File: src/rtl/ssd_pkg.sv
// Shared seven-segment glyph table and capture FSM encoding.
// Encoder and capture decoder both draw their patterns from here.
package ssd_pkg;

  localparam logic [6:0] SEG_0 = 7'b1111110;
  localparam logic [6:0] SEG_1 = 7'b0110000;
  localparam logic [6:0] SEG_2 = 7'b1101101;
  localparam logic [6:0] SEG_3 = 7'b1111001;
  localparam logic [6:0] SEG_4 = 7'b0110011;
  localparam logic [6:0] SEG_5 = 7'b1011011;
  localparam logic [6:0] SEG_6 = 7'b1011111;
  localparam logic [6:0] SEG_7 = 7'b1110000;
  localparam logic [6:0] SEG_8 = 7'b1111111;
  localparam logic [6:0] SEG_9 = 7'b1110011;
  localparam logic [6:0] SEG_A = 7'b1110111;
  localparam logic [6:0] SEG_B = 7'b0011111;
  localparam logic [6:0] SEG_C = 7'b1001110;
  localparam logic [6:0] SEG_D = 7'b0111101;
  localparam logic [6:0] SEG_E = 7'b1001111;
  localparam logic [6:0] SEG_F = 7'b1000111;
  localparam logic [6:0] SEG_BLANK = 7'b0000000;

  typedef enum logic {
    TRACK = 1'b0,
    HOLD  = 1'b1
  } cap_state_e;

  function automatic logic [6:0] seg_encode(input logic [3:0] nib);
    logic [6:0] s;
    s = SEG_BLANK;
    case (nib)
      4'h0: s = SEG_0;
      4'h1: s = SEG_1;
      4'h2: s = SEG_2;
      4'h3: s = SEG_3;
      4'h4: s = SEG_4;
      4'h5: s = SEG_5;
      4'h6: s = SEG_6;
      4'h7: s = SEG_7;
      4'h8: s = SEG_8;
      4'h9: s = SEG_9;
      4'hA: s = SEG_A;
      4'hB: s = SEG_B;
      4'hC: s = SEG_C;
      4'hD: s = SEG_D;
      4'hE: s = SEG_E;
      default: s = SEG_F;
    endcase
    return s;
  endfunction

endpackage

File: src/rtl/ssd_capture_pattern_decode.sv
// Combinational segment pattern to nibble decoder.
// hit marks a hex glyph; is_blank marks the all-off pattern.
module ssd_pattern_decode
  import ssd_pkg::*;
(
  input  logic [6:0] pat,
  output logic       hit,
  output logic       is_blank,
  output logic [3:0] nibble
);

  always_comb begin
    hit      = 1'b1;
    is_blank = 1'b0;
    nibble   = 4'h0;
    case (pat)
      SEG_0: nibble = 4'h0;
      SEG_1: nibble = 4'h1;
      SEG_2: nibble = 4'h2;
      SEG_3: nibble = 4'h3;
      SEG_4: nibble = 4'h4;
      SEG_5: nibble = 4'h5;
      SEG_6: nibble = 4'h6;
      SEG_7: nibble = 4'h7;
      SEG_8: nibble = 4'h8;
      SEG_9: nibble = 4'h9;
      SEG_A: nibble = 4'hA;
      SEG_B: nibble = 4'hB;
      SEG_C: nibble = 4'hC;
      SEG_D: nibble = 4'hD;
      SEG_E: nibble = 4'hE;
      SEG_F: nibble = 4'hF;
      SEG_BLANK: begin
        hit      = 1'b0;
        is_blank = 1'b1;
      end
      default: hit = 1'b0;
    endcase
  end

endmodule

File: src/rtl/ssd_capture.sv
// Settle-and-capture readback of the two-digit multiplexed display.
// Optional SSD_CAP_ERR_CNT_EN adds a saturating err_count output.
module ssd_capture
  import ssd_pkg::*;
#(
  parameter int SETTLE_CYCLES = 16
) (
  input  logic       clk,
  input  logic       rst,
  input  logic [6:0] seg_in,
  input  logic       sel_in,
  output logic [3:0] digit0,
  output logic [3:0] digit1,
  output logic [1:0] valid,
  output logic [1:0] blank,
  output logic       update,
  output logic       err
`ifdef SSD_CAP_ERR_CNT_EN
  ,
  output logic [7:0] err_count
`endif
);

  localparam logic [7:0] LAST = 8'(SETTLE_CYCLES - 1);

  cap_state_e      state_q, state_d;
  logic [7:0]      samp_q, samp_d;
  logic [7:0]      cnt_q, cnt_d;
  logic            primed_q, primed_d;
  logic [1:0][3:0] dig_q, dig_d;
  logic [1:0]      valid_q, valid_d;
  logic [1:0]      blank_q, blank_d;
  logic            update_q, update_d;
  logic            err_q, err_d;

  logic [7:0] samp_in;
  logic       changed;
  logic       capture;
  logic       pos;
  logic       dec_hit;
  logic       dec_blank;
  logic [3:0] dec_nib;

  ssd_pattern_decode u_dec (
    .pat      (samp_q[6:0]),
    .hit      (dec_hit),
    .is_blank (dec_blank),
    .nibble   (dec_nib)
  );

  assign samp_in = {sel_in, seg_in};
  // Unprimed sample register forces a load on the first edge out of reset.
  assign changed = !primed_q || (samp_in != samp_q);
  assign pos     = samp_q[7];

  always_comb begin
    state_d  = state_q;
    samp_d   = samp_q;
    cnt_d    = cnt_q;
    primed_d = 1'b1;
    dig_d    = dig_q;
    valid_d  = valid_q;
    blank_d  = blank_q;
    update_d = 1'b0;
    err_d    = 1'b0;
    capture  = 1'b0;
    unique case (state_q)
      TRACK: begin
        if (changed) begin
          samp_d = samp_in;
          cnt_d  = 8'd0;
        end else if (cnt_q == LAST) begin
          capture = 1'b1;
          state_d = HOLD;
        end else begin
          cnt_d = cnt_q + 8'd1;
        end
      end
      HOLD: begin
        if (changed) begin
          samp_d  = samp_in;
          cnt_d   = 8'd0;
          state_d = TRACK;
        end
      end
    endcase
    if (capture) begin
      if (dec_hit) begin
        dig_d[pos]   = dec_nib;
        valid_d[pos] = 1'b1;
        blank_d[pos] = 1'b0;
      end else if (dec_blank) begin
        blank_d[pos] = 1'b1;
        valid_d[pos] = 1'b0;
      end else begin
        err_d = 1'b1;
      end
      update_d = (dig_d != dig_q) || (valid_d != valid_q)
              || (blank_d != blank_q);
    end
  end

  always_ff @(posedge clk) begin
    if (rst) begin
      state_q  <= TRACK;
      samp_q   <= 8'd0;
      cnt_q    <= 8'd0;
      primed_q <= 1'b0;
      dig_q    <= '0;
      valid_q  <= 2'b00;
      blank_q  <= 2'b00;
      update_q <= 1'b0;
      err_q    <= 1'b0;
    end else begin
      state_q  <= state_d;
      samp_q   <= samp_d;
      cnt_q    <= cnt_d;
      primed_q <= primed_d;
      dig_q    <= dig_d;
      valid_q  <= valid_d;
      blank_q  <= blank_d;
      update_q <= update_d;
      err_q    <= err_d;
    end
  end

  assign digit0 = dig_q[0];
  assign digit1 = dig_q[1];
  assign valid  = valid_q;
  assign blank  = blank_q;
  assign update = update_q;
  assign err    = err_q;

`ifdef SSD_CAP_ERR_CNT_EN
  logic [7:0] errc_q, errc_d;

  always_comb begin
    errc_d = errc_q;
    if (err_d && (errc_q != 8'hFF)) errc_d = errc_q + 8'd1;
  end

  always_ff @(posedge clk) begin
    if (rst) errc_q <= 8'd0;
    else     errc_q <= errc_d;
  end

  assign err_count = errc_q;
`endif

endmodule
File: config.mk
export PLATFORM = asap7
export DESIGN_NAME = ssd_capture
export DESIGN_NICKNAME = d
export VERILOG_FILES = /design/src/rtl/ssd_pkg.sv /design/src/rtl/ssd_capture_pattern_decode.sv /design/src/rtl/ssd_capture.sv
export SDC_FILE = /design/constraint.sdc
export NUM_CORES = 1
export LEC_CHECK = 0
export ABC_AREA = 1
export BUFFER_PORTS_ARGS = -buffer_cell BUFx2_ASAP7_75t_R
export CAP_MARGIN = 20
export CORE_ASPECT_RATIO = 0.6
export CORE_MARGIN = 1
export CORE_UTILIZATION = 55
export CORNER = WC
export DETAILED_ROUTE_END_ITERATION = 7
export GPL_TIMING_DRIVEN = 0
export PLACE_DENSITY_LB_ADDON = 0.05
export SETUP_SLACK_MARGIN = 30.0
export SYNTH_ARGS = -nofsm -noshare
export SYNTH_HDL_FRONTEND = slang
export SYNTH_HIERARCHICAL = 1
export SYNTH_MINIMUM_KEEP_SIZE = 0
export SYNTH_SLANG_ARGS = --single-unit
File: constraint.sdc
# times in ps, capacitances in fF
create_clock -name clk -period 566 [get_ports clk]
set_clock_uncertainty 10 [all_clocks]
set_input_delay 56.6 -clock clk [delete_from_list [all_inputs] [get_ports clk]]
set_output_delay 56.6 -clock clk [all_outputs]
set_load 0.5 [all_outputs]
File: asap7_excerpts/config.mk
# Excerpt of asap7/config.mk
# A value set with ?= is a default, which the design's own settings replace.
export DONT_USE_CELLS          = *x1p*_ASAP7* *xp*_ASAP7*
export DONT_USE_CELLS          += SDF* ICG*
export MIN_ROUTING_LAYER       ?= M2
export MIN_CLK_ROUTING_LAYER   ?= M4
export MAX_ROUTING_LAYER       ?= M7
File: asap7_excerpts/tech.lef
# Excerpt of asap7/lef/asap7_tech_1x_201209.lef
LAYER M2
  TYPE ROUTING ;
  DIRECTION HORIZONTAL ;
  WIDTH 0.018 ;
  PITCH 0.045 0.036 ;
END M2
LAYER M3
  TYPE ROUTING ;
  DIRECTION VERTICAL ;
  PITCH 0.036 ;
  WIDTH 0.018 ;
END M3
LAYER M4
  TYPE ROUTING ;
  DIRECTION HORIZONTAL ;
  PITCH 0.048 ;
  WIDTH 0.024 ;
END M4
LAYER M5
  TYPE ROUTING ;
  DIRECTION VERTICAL ;
  PITCH 0.048 ;
  WIDTH 0.024 ;
END M5
LAYER M6
  TYPE ROUTING ;
  DIRECTION HORIZONTAL ;
  PITCH 0.064 ;
  WIDTH 0.032 ;
END M6
LAYER M7
  TYPE ROUTING ;
  DIRECTION VERTICAL ;
  PITCH 0.064 ;
  WIDTH 0.032 ;
  TYPE ROUTING ;
  DIRECTION VERTICAL ;
END M7
# Excerpt of asap7/lef/asap7sc7p5t_28_R_1x_220121a.lef
SITE asap7sc7p5t
  CLASS CORE ;
  SIZE 0.054 BY 0.270 ;
END asap7sc7p5t
File: asap7_excerpts/setRC.tcl
# Excerpt of asap7/setRC.tcl
# Resistance in kohm and capacitance in fF, per um of wire. Final timing uses extracted values instead.
set_layer_rc -layer M2 -resistance 4.62311E-02 -capacitance 1.84542E-01
set_layer_rc -layer M3 -resistance 3.63251E-02 -capacitance 1.53955E-01
set_layer_rc -layer M4 -resistance 2.03083E-02 -capacitance 1.89434E-01
set_layer_rc -layer M5 -resistance 1.93005E-02 -capacitance 1.71593E-01
set_layer_rc -layer M6 -resistance 1.18619E-02 -capacitance 1.76146E-01
set_layer_rc -layer M7 -resistance 1.25311E-02 -capacitance 1.47030E-01
set_wire_rc -signal -resistance 3.23151E-02 -capacitance 1.73323E-01
set_wire_rc -clock -resistance 5.13971E-02 -capacitance 1.44549E-01
File: asap7_excerpts/cells.lib
/* Excerpt of the cell library that the flow read, with its values unchanged. Cells: for some kinds
   of gate, the type with the most instances after synthesis (run 1). Some cells of the worst setup
   path after synthesis (run 1) are included. Some of that path's arcs have their delay table, with
   only the index points near the path's slews and loads. Of an arc's conditions, only those that
   set its delay on the path are kept. Units and nominal conditions, the same in each file, are
   given once. Everything else is left out. */
/* asap7/lib/NLDM/asap7sc7p5t_AO_RVT_SS_nldm_211120.lib.gz */
library (asap7sc7p5t_AO_RVT_SS_nldm_211120) {
  delay_model : table_lookup;
  capacitive_load_unit (1,ff);
  leakage_power_unit : "1pW";
  time_unit : "1ps";
  voltage_unit : "1V";
  nom_temperature : 100;
  nom_voltage : 0.63;
  operating_conditions (PVT_0P63V_100C) {
    process : 1;
    temperature : 100;
    voltage : 0.63;
  }
  cell (AO21x1_ASAP7_75t_R) {
    area : 0.08748;
    leakage_power () {
      value : 1595.57;
    }
    pin (Y) {
      direction : output;
      function : "(A1 * A2) + (B)";
    }
    pin (A1) {
      direction : input;
      capacitance : 0.514506;
    }
    pin (A2) {
      direction : input;
      capacitance : 0.528252;
    }
    pin (B) {
      direction : input;
      capacitance : 0.529141;
    }
  }
}
/* asap7/lib/NLDM/asap7sc7p5t_INVBUF_RVT_SS_nldm_220122.lib.gz */
library (asap7sc7p5t_INVBUF_RVT_SS_nldm_211120) {
  lu_table_template (delay_template_7x7_x1) {
    variable_1 : input_net_transition;
    variable_2 : total_output_net_capacitance;
  }
  cell (INVx1_ASAP7_75t_R) {
    area : 0.04374;
    leakage_power () {
      value : 707.158;
    }
    pin (Y) {
      direction : output;
      function : "!A";
    }
    pin (A) {
      direction : input;
      capacitance : 0.578766;
    }
  }
  cell (INVx2_ASAP7_75t_R) {
    area : 0.05832;
    pin (Y) {
      direction : output;
      function : "!A";
      timing () {
        related_pin : "A";
        timing_sense : negative_unate;
        timing_type : combinational;
        cell_rise (delay_template_7x7_x1) {
          index_1 ("40, 80");
          index_2 ("2.88, 5.76, 11.52");
          values ( \
            "26.0429, 36.1645, 54.5015", \
            "34.8508, 49.1032, 69.9361" \
          );
        }
      }
    }
    pin (A) {
      direction : input;
      capacitance : 1.10936;
    }
  }
}
/* asap7/lib/NLDM/asap7sc7p5t_OA_RVT_SS_nldm_211120.lib.gz */
library (asap7sc7p5t_OA_RVT_SS_nldm_211120) {
  lu_table_template (delay_template_7x7_x1) {
    variable_1 : input_net_transition;
    variable_2 : total_output_net_capacitance;
  }
  cell (OA21x2_ASAP7_75t_R) {
    area : 0.10206;
    pin (Y) {
      direction : output;
      function : "(A1 * B) + (A2 * B)";
      timing () {
        related_pin : "B";
        timing_sense : positive_unate;
        timing_type : combinational;
        when : "(A1 * !A2)";
        cell_rise (delay_template_7x7_x1) {
          index_1 ("40, 80, 160");
          index_2 ("1.44, 2.88");
          values ( \
            "40.1875, 45.9779", \
            "48.4416, 54.4008", \
            "60.4605, 66.692" \
          );
        }
      }
    }
    pin (A1) {
      direction : input;
      capacitance : 0.513005;
    }
    pin (A2) {
      direction : input;
      capacitance : 0.542924;
    }
    pin (B) {
      direction : input;
      capacitance : 0.531608;
    }
  }
}
/* asap7/lib/NLDM/asap7sc7p5t_SEQ_RVT_SS_nldm_220123.lib */
library (asap7sc7p5t_SEQ_RVT_SS_nldm_220123) {
  cell (DFFHQNx1_ASAP7_75t_R) {
    area : 0.2916;
    leakage_power () {
      value : 3148.24;
    }
    pin (QN) {
      direction : output;
      function : "IQN";
    }
    pin (CLK) {
      direction : input;
      capacitance : 0.446638;
    }
    pin (D) {
      direction : input;
      capacitance : 0.524726;
    }
    ff (IQN,IQNN) {
      clocked_on : "CLK";
      next_state : "!D";
    }
  }
}
/* asap7/lib/NLDM/asap7sc7p5t_SIMPLE_RVT_SS_nldm_211120.lib.gz */
library (asap7sc7p5t_SIMPLE_RVT_SS_nldm_211120) {
  lu_table_template (delay_template_7x7_x1) {
    variable_1 : input_net_transition;
    variable_2 : total_output_net_capacitance;
  }
  cell (NAND2x1_ASAP7_75t_R) {
    area : 0.08748;
    leakage_power () {
      value : 1019.9;
    }
    pin (Y) {
      direction : output;
      function : "(!A) + (!B)";
      timing () {
        related_pin : "A";
        timing_sense : negative_unate;
        timing_type : combinational;
        cell_fall (delay_template_7x7_x1) {
          index_1 ("40, 80");
          index_2 ("5.76, 11.52, 23.04");
          values ( \
            "42.6, 67.7948, 118.3", \
            "52.6073, 78.271, 128.941" \
          );
        }
      }
    }
    pin (A) {
      direction : input;
      capacitance : 0.924899;
    }
    pin (B) {
      direction : input;
      capacitance : 0.924444;
    }
  }
  cell (NOR2x1_ASAP7_75t_R) {
    area : 0.08748;
    leakage_power () {
      value : 1352.53;
    }
    pin (Y) {
      direction : output;
      function : "(!A * !B)";
      timing () {
        related_pin : "B";
        timing_sense : negative_unate;
        timing_type : combinational;
        cell_rise (delay_template_7x7_x1) {
          index_1 ("20, 40");
          index_2 ("0.72, 1.44, 2.88, 5.76");
          values ( \
            "16.5138, 21.2471, 30.6211, 48.9933", \
            "20.4932, 26.8619, 36.9603, 55.316" \
          );
        }
      }
    }
    pin (A) {
      direction : input;
      capacitance : 0.940205;
    }
    pin (B) {
      direction : input;
      capacitance : 0.955654;
    }
  }
}
# Cells and area after synthesis (run 1), for the excerpt's cell types
# cell n total_area_um2
set synth_cells_by_type {}
lappend synth_cells_by_type {NOR2x1 53 4.636}
lappend synth_cells_by_type {NAND2x1 44 3.849}
lappend synth_cells_by_type {INVx1 44 1.925}
lappend synth_cells_by_type {DFFHQNx1 32 9.331}
lappend synth_cells_by_type {AO21x1 18 1.575}
lappend synth_cells_by_type {INVx2 12 0.700}
lappend synth_cells_by_type {OA21x2 5 0.510}
lappend synth_cells_by_type {{types not in the excerpt (21)} 139 18.240}
lappend synth_cells_by_type {{all cells} 347 40.766}

# Cell delays on the worst setup path before layout (run 1)
# Ideal clock, no wire load.
dict set report synth_launch {
  kind {register to register}
  launch_clock_arrival_ps 0.0
}
# cell arc edges input_transition_ps load_cap_fF cell_delay_ps out_arrival_ps
set synth_path_arcs {}
lappend synth_path_arcs {DFFHQNx1 CLK->QN rise->fall 0.0 2.38 84.0 84.0}
lappend synth_path_arcs {INVx1 A->Y fall->rise 49.8 5.47 57.2 141.1}
lappend synth_path_arcs {INVx1 A->Y rise->fall 85.3 1.88 36.7 177.8}
lappend synth_path_arcs {NOR2x1 B->Y fall->rise 39.1 1.85 29.5 207.3}
lappend synth_path_arcs {NAND2x1 B->Y rise->fall 38.8 1.92 25.0 232.2}
lappend synth_path_arcs {NOR2x2 B->Y fall->rise 28.6 1.93 20.3 252.5}
lappend synth_path_arcs {NOR2x2 B->Y rise->fall 26.4 2.65 20.9 273.4}
lappend synth_path_arcs {NAND2x2 A->Y fall->rise 24.8 3.04 27.3 300.6}
lappend synth_path_arcs {NOR2x2 B->Y rise->fall 33.9 1.91 20.8 321.4}
lappend synth_path_arcs {NAND2x2 B->Y fall->rise 21.0 3.95 26.4 347.8}
lappend synth_path_arcs {NAND2x1 A->Y rise->fall 41.7 6.21 45.0 392.8}
lappend synth_path_arcs {INVx2 A->Y fall->rise 63.2 4.58 38.6 431.4}
lappend synth_path_arcs {OA21x2 B->Y rise->rise 47.5 1.17 40.6 472.0}
lappend synth_path_arcs {OAI21x1 B->Y rise->fall 17.9 0.44 14.3 486.3}
lappend synth_path_arcs {AND2x2 A->Y fall->fall 15.6 0.89 31.5 517.8}
lappend synth_path_arcs {NAND2x1 A->Y fall->rise 12.9 0.96 19.4 537.2}
lappend synth_path_arcs {NOR2x1 B->Y rise->fall 24.4 0.95 17.9 555.1}
lappend synth_path_arcs {NOR2x1 B->Y fall->rise 22.1 0.52 15.6 570.7}
dict set report synth_capture {
  t_arrival_ps 570.7
  required_ps 526.0
  path_slack_ps -44.7
}

==> key figures, run 1 <==
Yosys
  – Dominant synthesized flop cell: DFFHQNx1
  – Ys async rst share: 0%
  – Post-Syn Area: 40.8 um^2
  – Distinct cells, synth: 28
  – Syn Inst Count: 347
  – Warnings, synthesis: 33
  – Post-synthesis sequential area ratio: 22.9%
  – Top cells by area, synth: DFFHQNx1 23%, NOR2x1 11%, NAND2x1 9.4%
  – Synth area leader: DFFHQNx1
  – Avg Synthesized Cell Area: 0.117 um^2
  – Yosys top cell area share: 22.9%
  – Yosys reg bits: 32
  – Syn_nets: 357

Drt
  – Routed wire length: 705 um
  – Initial DRC count: 33
  – DRC viols: 0
  – Wire per inst: 1.56 um
  – 1st-pass router iterations: 2
  – DR vias/cell: 6.16
  – Final ANT Viol Nets: 0
  – Via count: 2784

Global route
  – Total gr overflow: 0
  – Total track usage: 7.64%
  – First-pass GRT wire length: 1.13 mm
  – Vias in the first global route: 2498
  – Largest net degree at the start of global routing: 11

Clock tree
  – Clk pin slew, worst setup/hold paths: 34 ps
  – CTS tree: done
  – Clock Latency Late Sink: 80 ps
  – CTS Buffer Depth: 2
  – Number of buffers created by CTS: 5
  – Root Driver: BUFx4
  – H-Tree Depth: 2
  – Clock Sinks: 32

STA
  – Final-report max-slew violation count: 0
  – Hold_ws: 5.89 ps
  – RSZ-0062 raised after global routing: true
  – Final hold violation count: 0
  – Rel. slew slack: 51.2%
  – Min Tclk post-route: 562 ps
  – # setup viols final: 0
  – Max Freq: 1.78 GHz
  – Worst-margin pin slew: 156 ps
  – Fin crit share: 99.2%

Worst setup path
  – Worst EP required: 614 ps
  – Crit Path Max Fanout: 5
  – Family with the most delay on the worst path: simple AND/OR/NAND/NOR gates
  – CP startpoint kind: flop
  – Worst stage delay on the critical path: 100 ps
  – Worst path cell trace: INVx3 -> BUFx6f -> NAND3x2 -> INVx2 -> NAND2x2 -> NAND3x1 -> NOR2x1 -> NAND2x2 -> BUFx6f -> NAND2x2 -> BUFx6f -> AO21x1 -> NAND3x1 -> NOR2x1 -> NOR2x1
  – CP Class: flop to flop
  – Crit end category: flop
  – CP bufs+invs: 5
  – Critical-path top delay cell: DFFHQNx1
  – Critical Path AT: 610 ps

Layout
  – Share of cells above drive strength 1: 38.9%
  – Antenna Cells: 0
  – Nets@finish: 413
  – Layout area overhead: 17.5%
  – Fillers: 409

Pwr
  – Power per cell area: 2410 nW/um^2
  – Maximum VDD drop: 1700 uV
  – LEAKAGE: 628 nW
  – Final Power: 0.000116 W

Place
  – GP Congestion: 0.534
  – Dpl hpwl: 559 um
  – Port Buffers: 22

Floorplan
  – Die Width: 13.1 um
  – IO Pins: 24
  – DIE HEIGHT: 8.67 um
  – FP Rows: 24
  – Die Area: 114 um^2
  – Initial Util: 56.8%
  – Core Area: 71.7 um^2

Status
  – Status: finished, final reports clean

Run
  – Max-cap violations: 0

Min path
  – Hold Path Class: primary input to flop
[Yosys cell counts (4+ instances only)]
cell type and n:
NOR2x2 12, INVx2 12, OA21x2 5, NOR3x1 11
XNOR2x2 7, NAND2x1 44, AO21x1 18, INVx1 44
OR3x1 4, XOR2x2 6, DFFHQNx1 32, AOI21x1 12
OR2x2 4, NAND2x2 11, AND3x1 9, OAI21x1 16
NOR2x1 53, AND2x2 13, NAND3x1 16
[cell type report]
type                            instances  area, um^2  area share, %
Buffer                                  6       0.729           1.52
Clock buffer                            7       0.787           1.64
Clock inverter                          1      0.0729          0.152
Inverter                               57        2.92           6.09
Multi-Input combinational cell        252        28.8           60.0
Sequential cell                        32        9.33           19.5
Tap cell                               48        1.40           2.92
Timing Repair Buffer                   49        3.91           8.16
[state kept, by name, indices dropped and copies added, names as in the netlist]
register / flops
primed_q: 1
update: 1
samp_q: 8
digit1: 4
cnt_q: 8
err: 1
digit0: 4
state_q: 1
blank: 2
valid: 2
[timing repair]
action,CTS,global route
endpoints found under the setup margin,12,12
cloned,0,1
setup buffers,16,7
hold endpoints to repair,2,1
hold buffers,2,1
gates resized for setup,10,10
pin swaps,8,15
[path summary, 6_finish.rpt]
| check | from | end | slack (ps) | cells past startpoint |
|---|---|---|---|---|
| worst min-delay path | sel_in | samp_q[7]$_SDFFE_PP0P_ | 6 | 2 |
| worst max register to register | samp_q[6]$_SDFFE_PP0P_ | update$_SDFF_PP0_ | 4 | 15 |
| worst min register to register | cnt_q[2]$_SDFFE_PP0P_ | cnt_q[2]$_SDFFE_PP0P_ | 70 | 1 |
| worst max-delay path | samp_q[6]$_SDFFE_PP0P_ | update$_SDFF_PP0_ | 4 | 15 |
[cells in the final DEF (no fill, tap or decap), types with 7 or more instances in the layout]
cell,instances
BUFx2,45
NAND2x2,15
INVx2,15
BUFx6f,8
NOR2x2,15
NAND3x1,14
NOR2x1,50
AND2x2,13
OAI21x1,16
NOR3x1,11
AND3x1,9
DFFHQNx1,32
XNOR2x2,7
AO21x1,18
NAND2x1,40
AOI21x1,12
INVx1,36
[cell families after synthesis]
logic type             after synthesis  synth area share (%)
flip-flops                          32                  22.9
buffers and inverters               63                  8.23
AO/OA/AOI/OAI                       55                  14.6
XOR/XNOR                            13                  5.11
AND/OR/NAND/NOR                    184                  49.1
[per-layer routing]
layer	global-route usage [%]	up-vias	wire (um)
M7	0	-	0
M2	19.9	1471	340
M4	2.49	24	45
M1	-	1190	-
M6	0	0	0
M5	1.87	0	18
M3	12.9	99	301
[metrics by stage]
step / TNS, ps / util [%] / area (um^2) / instances / setup slack, ps
CTS: 0 / 65.3 / 46.9 / 443 / 4.96
finish: 0 / 66.8 / 47.9 / 452 / 4.28
floorplan: 0 / - / 41.1 / 347 / 6.14
global route: -17.9 / 66.8 / 47.9 / 452 / -16.1
global placement: -123 / 61.5 / 44.1 / 417 / -38.0
detailed placement: -137 / 61.5 / 44.1 / 417 / -41.5
[worst register-to-register path: stages (launching register included)]
cell and delay, ps:
DFFHQNx1 100, INVx3 28, BUFx6f 33, NAND3x2 21
INVx2 25, NAND2x2 19, NAND3x1 36, NOR2x1 34
NAND2x2 36, BUFx6f 35, NAND2x2 18, BUFx6f 34
AO21x1 41, NAND3x1 30, NOR2x1 24, NOR2x1 16
[where the power goes]
part,internal (W),switching [W]
Combinational,0.00000939,0.0000126
Sequential,0.0000529,0.000000725
Clock,0.0000201,0.0000191
(Power assumes the default switching activity.)
==> inputs of run 2 (changes only) <==
- CELL_PAD_IN_SITES_DETAIL_PLACEMENT: not set -> 1
- CELL_PAD_IN_SITES_GLOBAL_PLACEMENT: not set -> 1
- CORE_UTILIZATION: 55 -> 43
==> key figures, run 2 (synthesis results as in run 1) <==
Drt
  – DR vias/cell: 6.10 (-1.0%)
  – M4 wire len: 37 um (-18%)
  – 1st-pass router iterations: 3 (+1)
  – Initial DRC count: 25 (-24%)
  – Routed wire length: 776 um (+10%)
  – Final ANT Viol Nets: 0 (unchanged)
  – Wire per inst: 1.68 um (+7.9%)
  – M3 WL: 331 um (+10%)
  – DRC viols: 0 (unchanged)
  – Wl on M2: 394 um (+16%)
  – Via count: 2810 (+0.93%)

STA
  – RSZ-0062 raised after global routing: true
  – Hold_ws: 5.98 ps (+0.0835 ps)
  – Final-report max-slew violation count: 0 (unchanged)
  – Final WS setup: 4.44 ps (+0.162 ps)
  – Max Freq: 1.78 GHz (about the same)
  – Worst-margin pin slew: 162 ps (+5.54 ps)
  – # setup viols final: 0 (unchanged)
  – Fin crit share: 99.2% (about the same)
  – Rel. slew slack: 49.4% (-1.7 points)
  – Final hold violation count: 0 (unchanged)
  – Min Tclk post-route: 562 ps (-0.162 ps)

Global route
  – Vias in the first global route: 2716 (+8.7%)
  – Largest net degree at the start of global routing: 11 (unchanged)
  – First-pass GRT wire length: 1.26 mm (+12%)
  – Total gr overflow: 0 (unchanged)
  – Total track usage: 7.22% (-0.43 points)

Worst setup path
  – Crit path to: update$_SDFF_PP0_
  – Crit Path Max Fanout: 6 (+1)
  – Critical Path AT: 611 ps (about the same)
  – FF-to-FF setup slack: 4 ps (about the same)
  – CP startpoint kind: flop
  – Worst reg2reg endpoint: update$_SDFF_PP0_
  – Worst Setup SP: samp_q[2]$_SDFFE_PP0P_
  – Reg-to-Reg Start: samp_q[2]$_SDFFE_PP0P_
  – Worst EP required: 615 ps (about the same)
  – R2r worst-path depth: 15 (unchanged)
  – Crit end category: flop
  – CP Class: flop to flop

Run
  – Max-cap violations: 0 (unchanged)

Clock tree
  – CTS tree: done
  – Root Driver: BUFx4
  – Number of buffers created by CTS: 5 (unchanged)
  – Clock Latency Late Sink: 80 ps (about the same)
  – Clock Sinks: 32 (unchanged)
  – CTS Buffer Depth: 2 (unchanged)
  – H-Tree Depth: 2 (unchanged)
  – Clk pin slew, worst setup/hold paths: 33 ps (about the same)

Floorplan
  – Die Area: 139 um^2 (+22%)
  – DIE HEIGHT: 9.54 um (+10%)
  – FP Rows: 27 (+13%)
  – IO Pins: 24 (unchanged)
  – Initial Util: 44.6% (-12 points)
  – Die Width: 14.6 um (+11%)
  – Core Area: 91.3 um^2 (+27%)

Layout
  – Nets@finish: 416 (+0.73%)
  – Fillers: 690 (+69%)
  – Utilization after layout: 52.7% (-14 points)
  – Layout area overhead: 18.0%
  – Share of cells above drive strength 1: 39.1% (+0.20 points)
  – Most common cell after layout, fill and taps aside: NOR2x1
  – Top flop regs: cnt_q x8, samp_q x8
  – Antenna Cells: 0 (unchanged)
  – Commonest cells after routing, fill and taps aside: 51 x NOR2x1, 50 x BUFx2, 40 x NAND2x1

Status
  – Status: finished, final reports clean

Place
  – Dpl hpwl: 623 um (+11%)
  – Pre-CTS setup slack: -44.5 ps (-3.05 ps)
  – Port Buffers: 22 (unchanged)
  – GP Congestion: 0.556 (+4.1%)

Pwr
  – LEAKAGE: 631 nW (+0.45%)
  – Final Power: 0.000116 W (+0.23%)
  – Maximum VDD drop: 920 uV (-46%)
  – Power per cell area: 2410 nW/um^2 (-0.23%)

Min path
  – Hold Path Class: primary input to flop
run 2: worst min-delay path by stage:
| stage | from | end | slack, ps | cells after the start |
|---|---|---|---|---|
| after detailed placement | cnt_q[2]$_SDFFE_PP0P_ | cnt_q[2]$_SDFFE_PP0P_ | 69 | 1 |
| after global routing | sel_in | samp_q[7]$_SDFFE_PP0P_ | 4 | 2 |
| after floorplan | seg_in[1] | samp_q[1]$_SDFFE_PP0P_ | 58 | 1 |
| final | sel_in | samp_q[7]$_SDFFE_PP0P_ | 6 | 2 |
| after CTS | seg_in[5] | samp_q[5]$_SDFFE_PP0P_ | 0.07 | 2 |
| after global placement | cnt_q[2]$_SDFFE_PP0P_ | cnt_q[2]$_SDFFE_PP0P_ | 69 | 1 |
run 2: routing by layer:
layer	GRT usage [%]	part of all wire (%)	vias up
M1	-	-	1196
M2	18.7	51	1527
M3	12.8	43	68
M4	2.35	4.8	19
M5	1.21	1.7	0
M6	0	0	0
M7	0	0	-
run 2: area by class of cell:
class / instances / area [um^2] / area share, %
Multi-Input combinational cell: 252 / 28.7 / 59.6
Inverter: 57 / 2.89 / 6.00
Timing Repair Buffer: 52 / 4.04 / 8.39
Clock buffer: 7 / 0.787 / 1.64
Sequential cell: 32 / 9.33 / 19.4
Clock inverter: 1 / 0.0729 / 0.152
Tap cell: 54 / 1.57 / 3.27
Buffer: 6 / 0.729 / 1.52
run 2: what timing repair did:
| item | 4_1_cts | 5_1_grt |
|---|---|---|
| pin swaps | 13 | 17 |
| hold endpoints to repair | 1 | 2 |
| setup buffers | 17 | 9 |
| cloned | 0 | 1 |
| hold buffers | 1 | 2 |
| setup endpoints to repair | 13 | 12 |
| gates resized for setup | 10 | 7 |
run 2: report_power, final:
group / switching [W] / internal (W)
clock network: 0.0000198 / 0.0000202
registers: 0.000000696 / 0.0000529
logic: 0.0000126 / 0.00000912
run 2: through the flow:
stage | instance area (um^2) | TNS (ps) | cells
floorplan | 41.1 | 0 | 347
global placement | 44.3 | -176 | 423
detailed placement | 44.3 | -178 | 423
CTS | 47.0 | 0 | 449
global route | 48.1 | -27.5 | 461
finish | 48.1 | 0 | 461
run 2: worst max-delay path, cell delays in order, from the launching register on:
cell and delay, ps:
DFFHQNx1 85, INVx1 26, BUFx6f 35, AND2x4 39, NAND2x2 19, AO21x1 42, NAND2x2 26, NOR2x2 22
NAND2x2 38, NAND2x2 31, BUFx3 39, AO21x1 35, AND3x1 28, NAND3x1 22, NOR2x1 24, NOR2x1 16
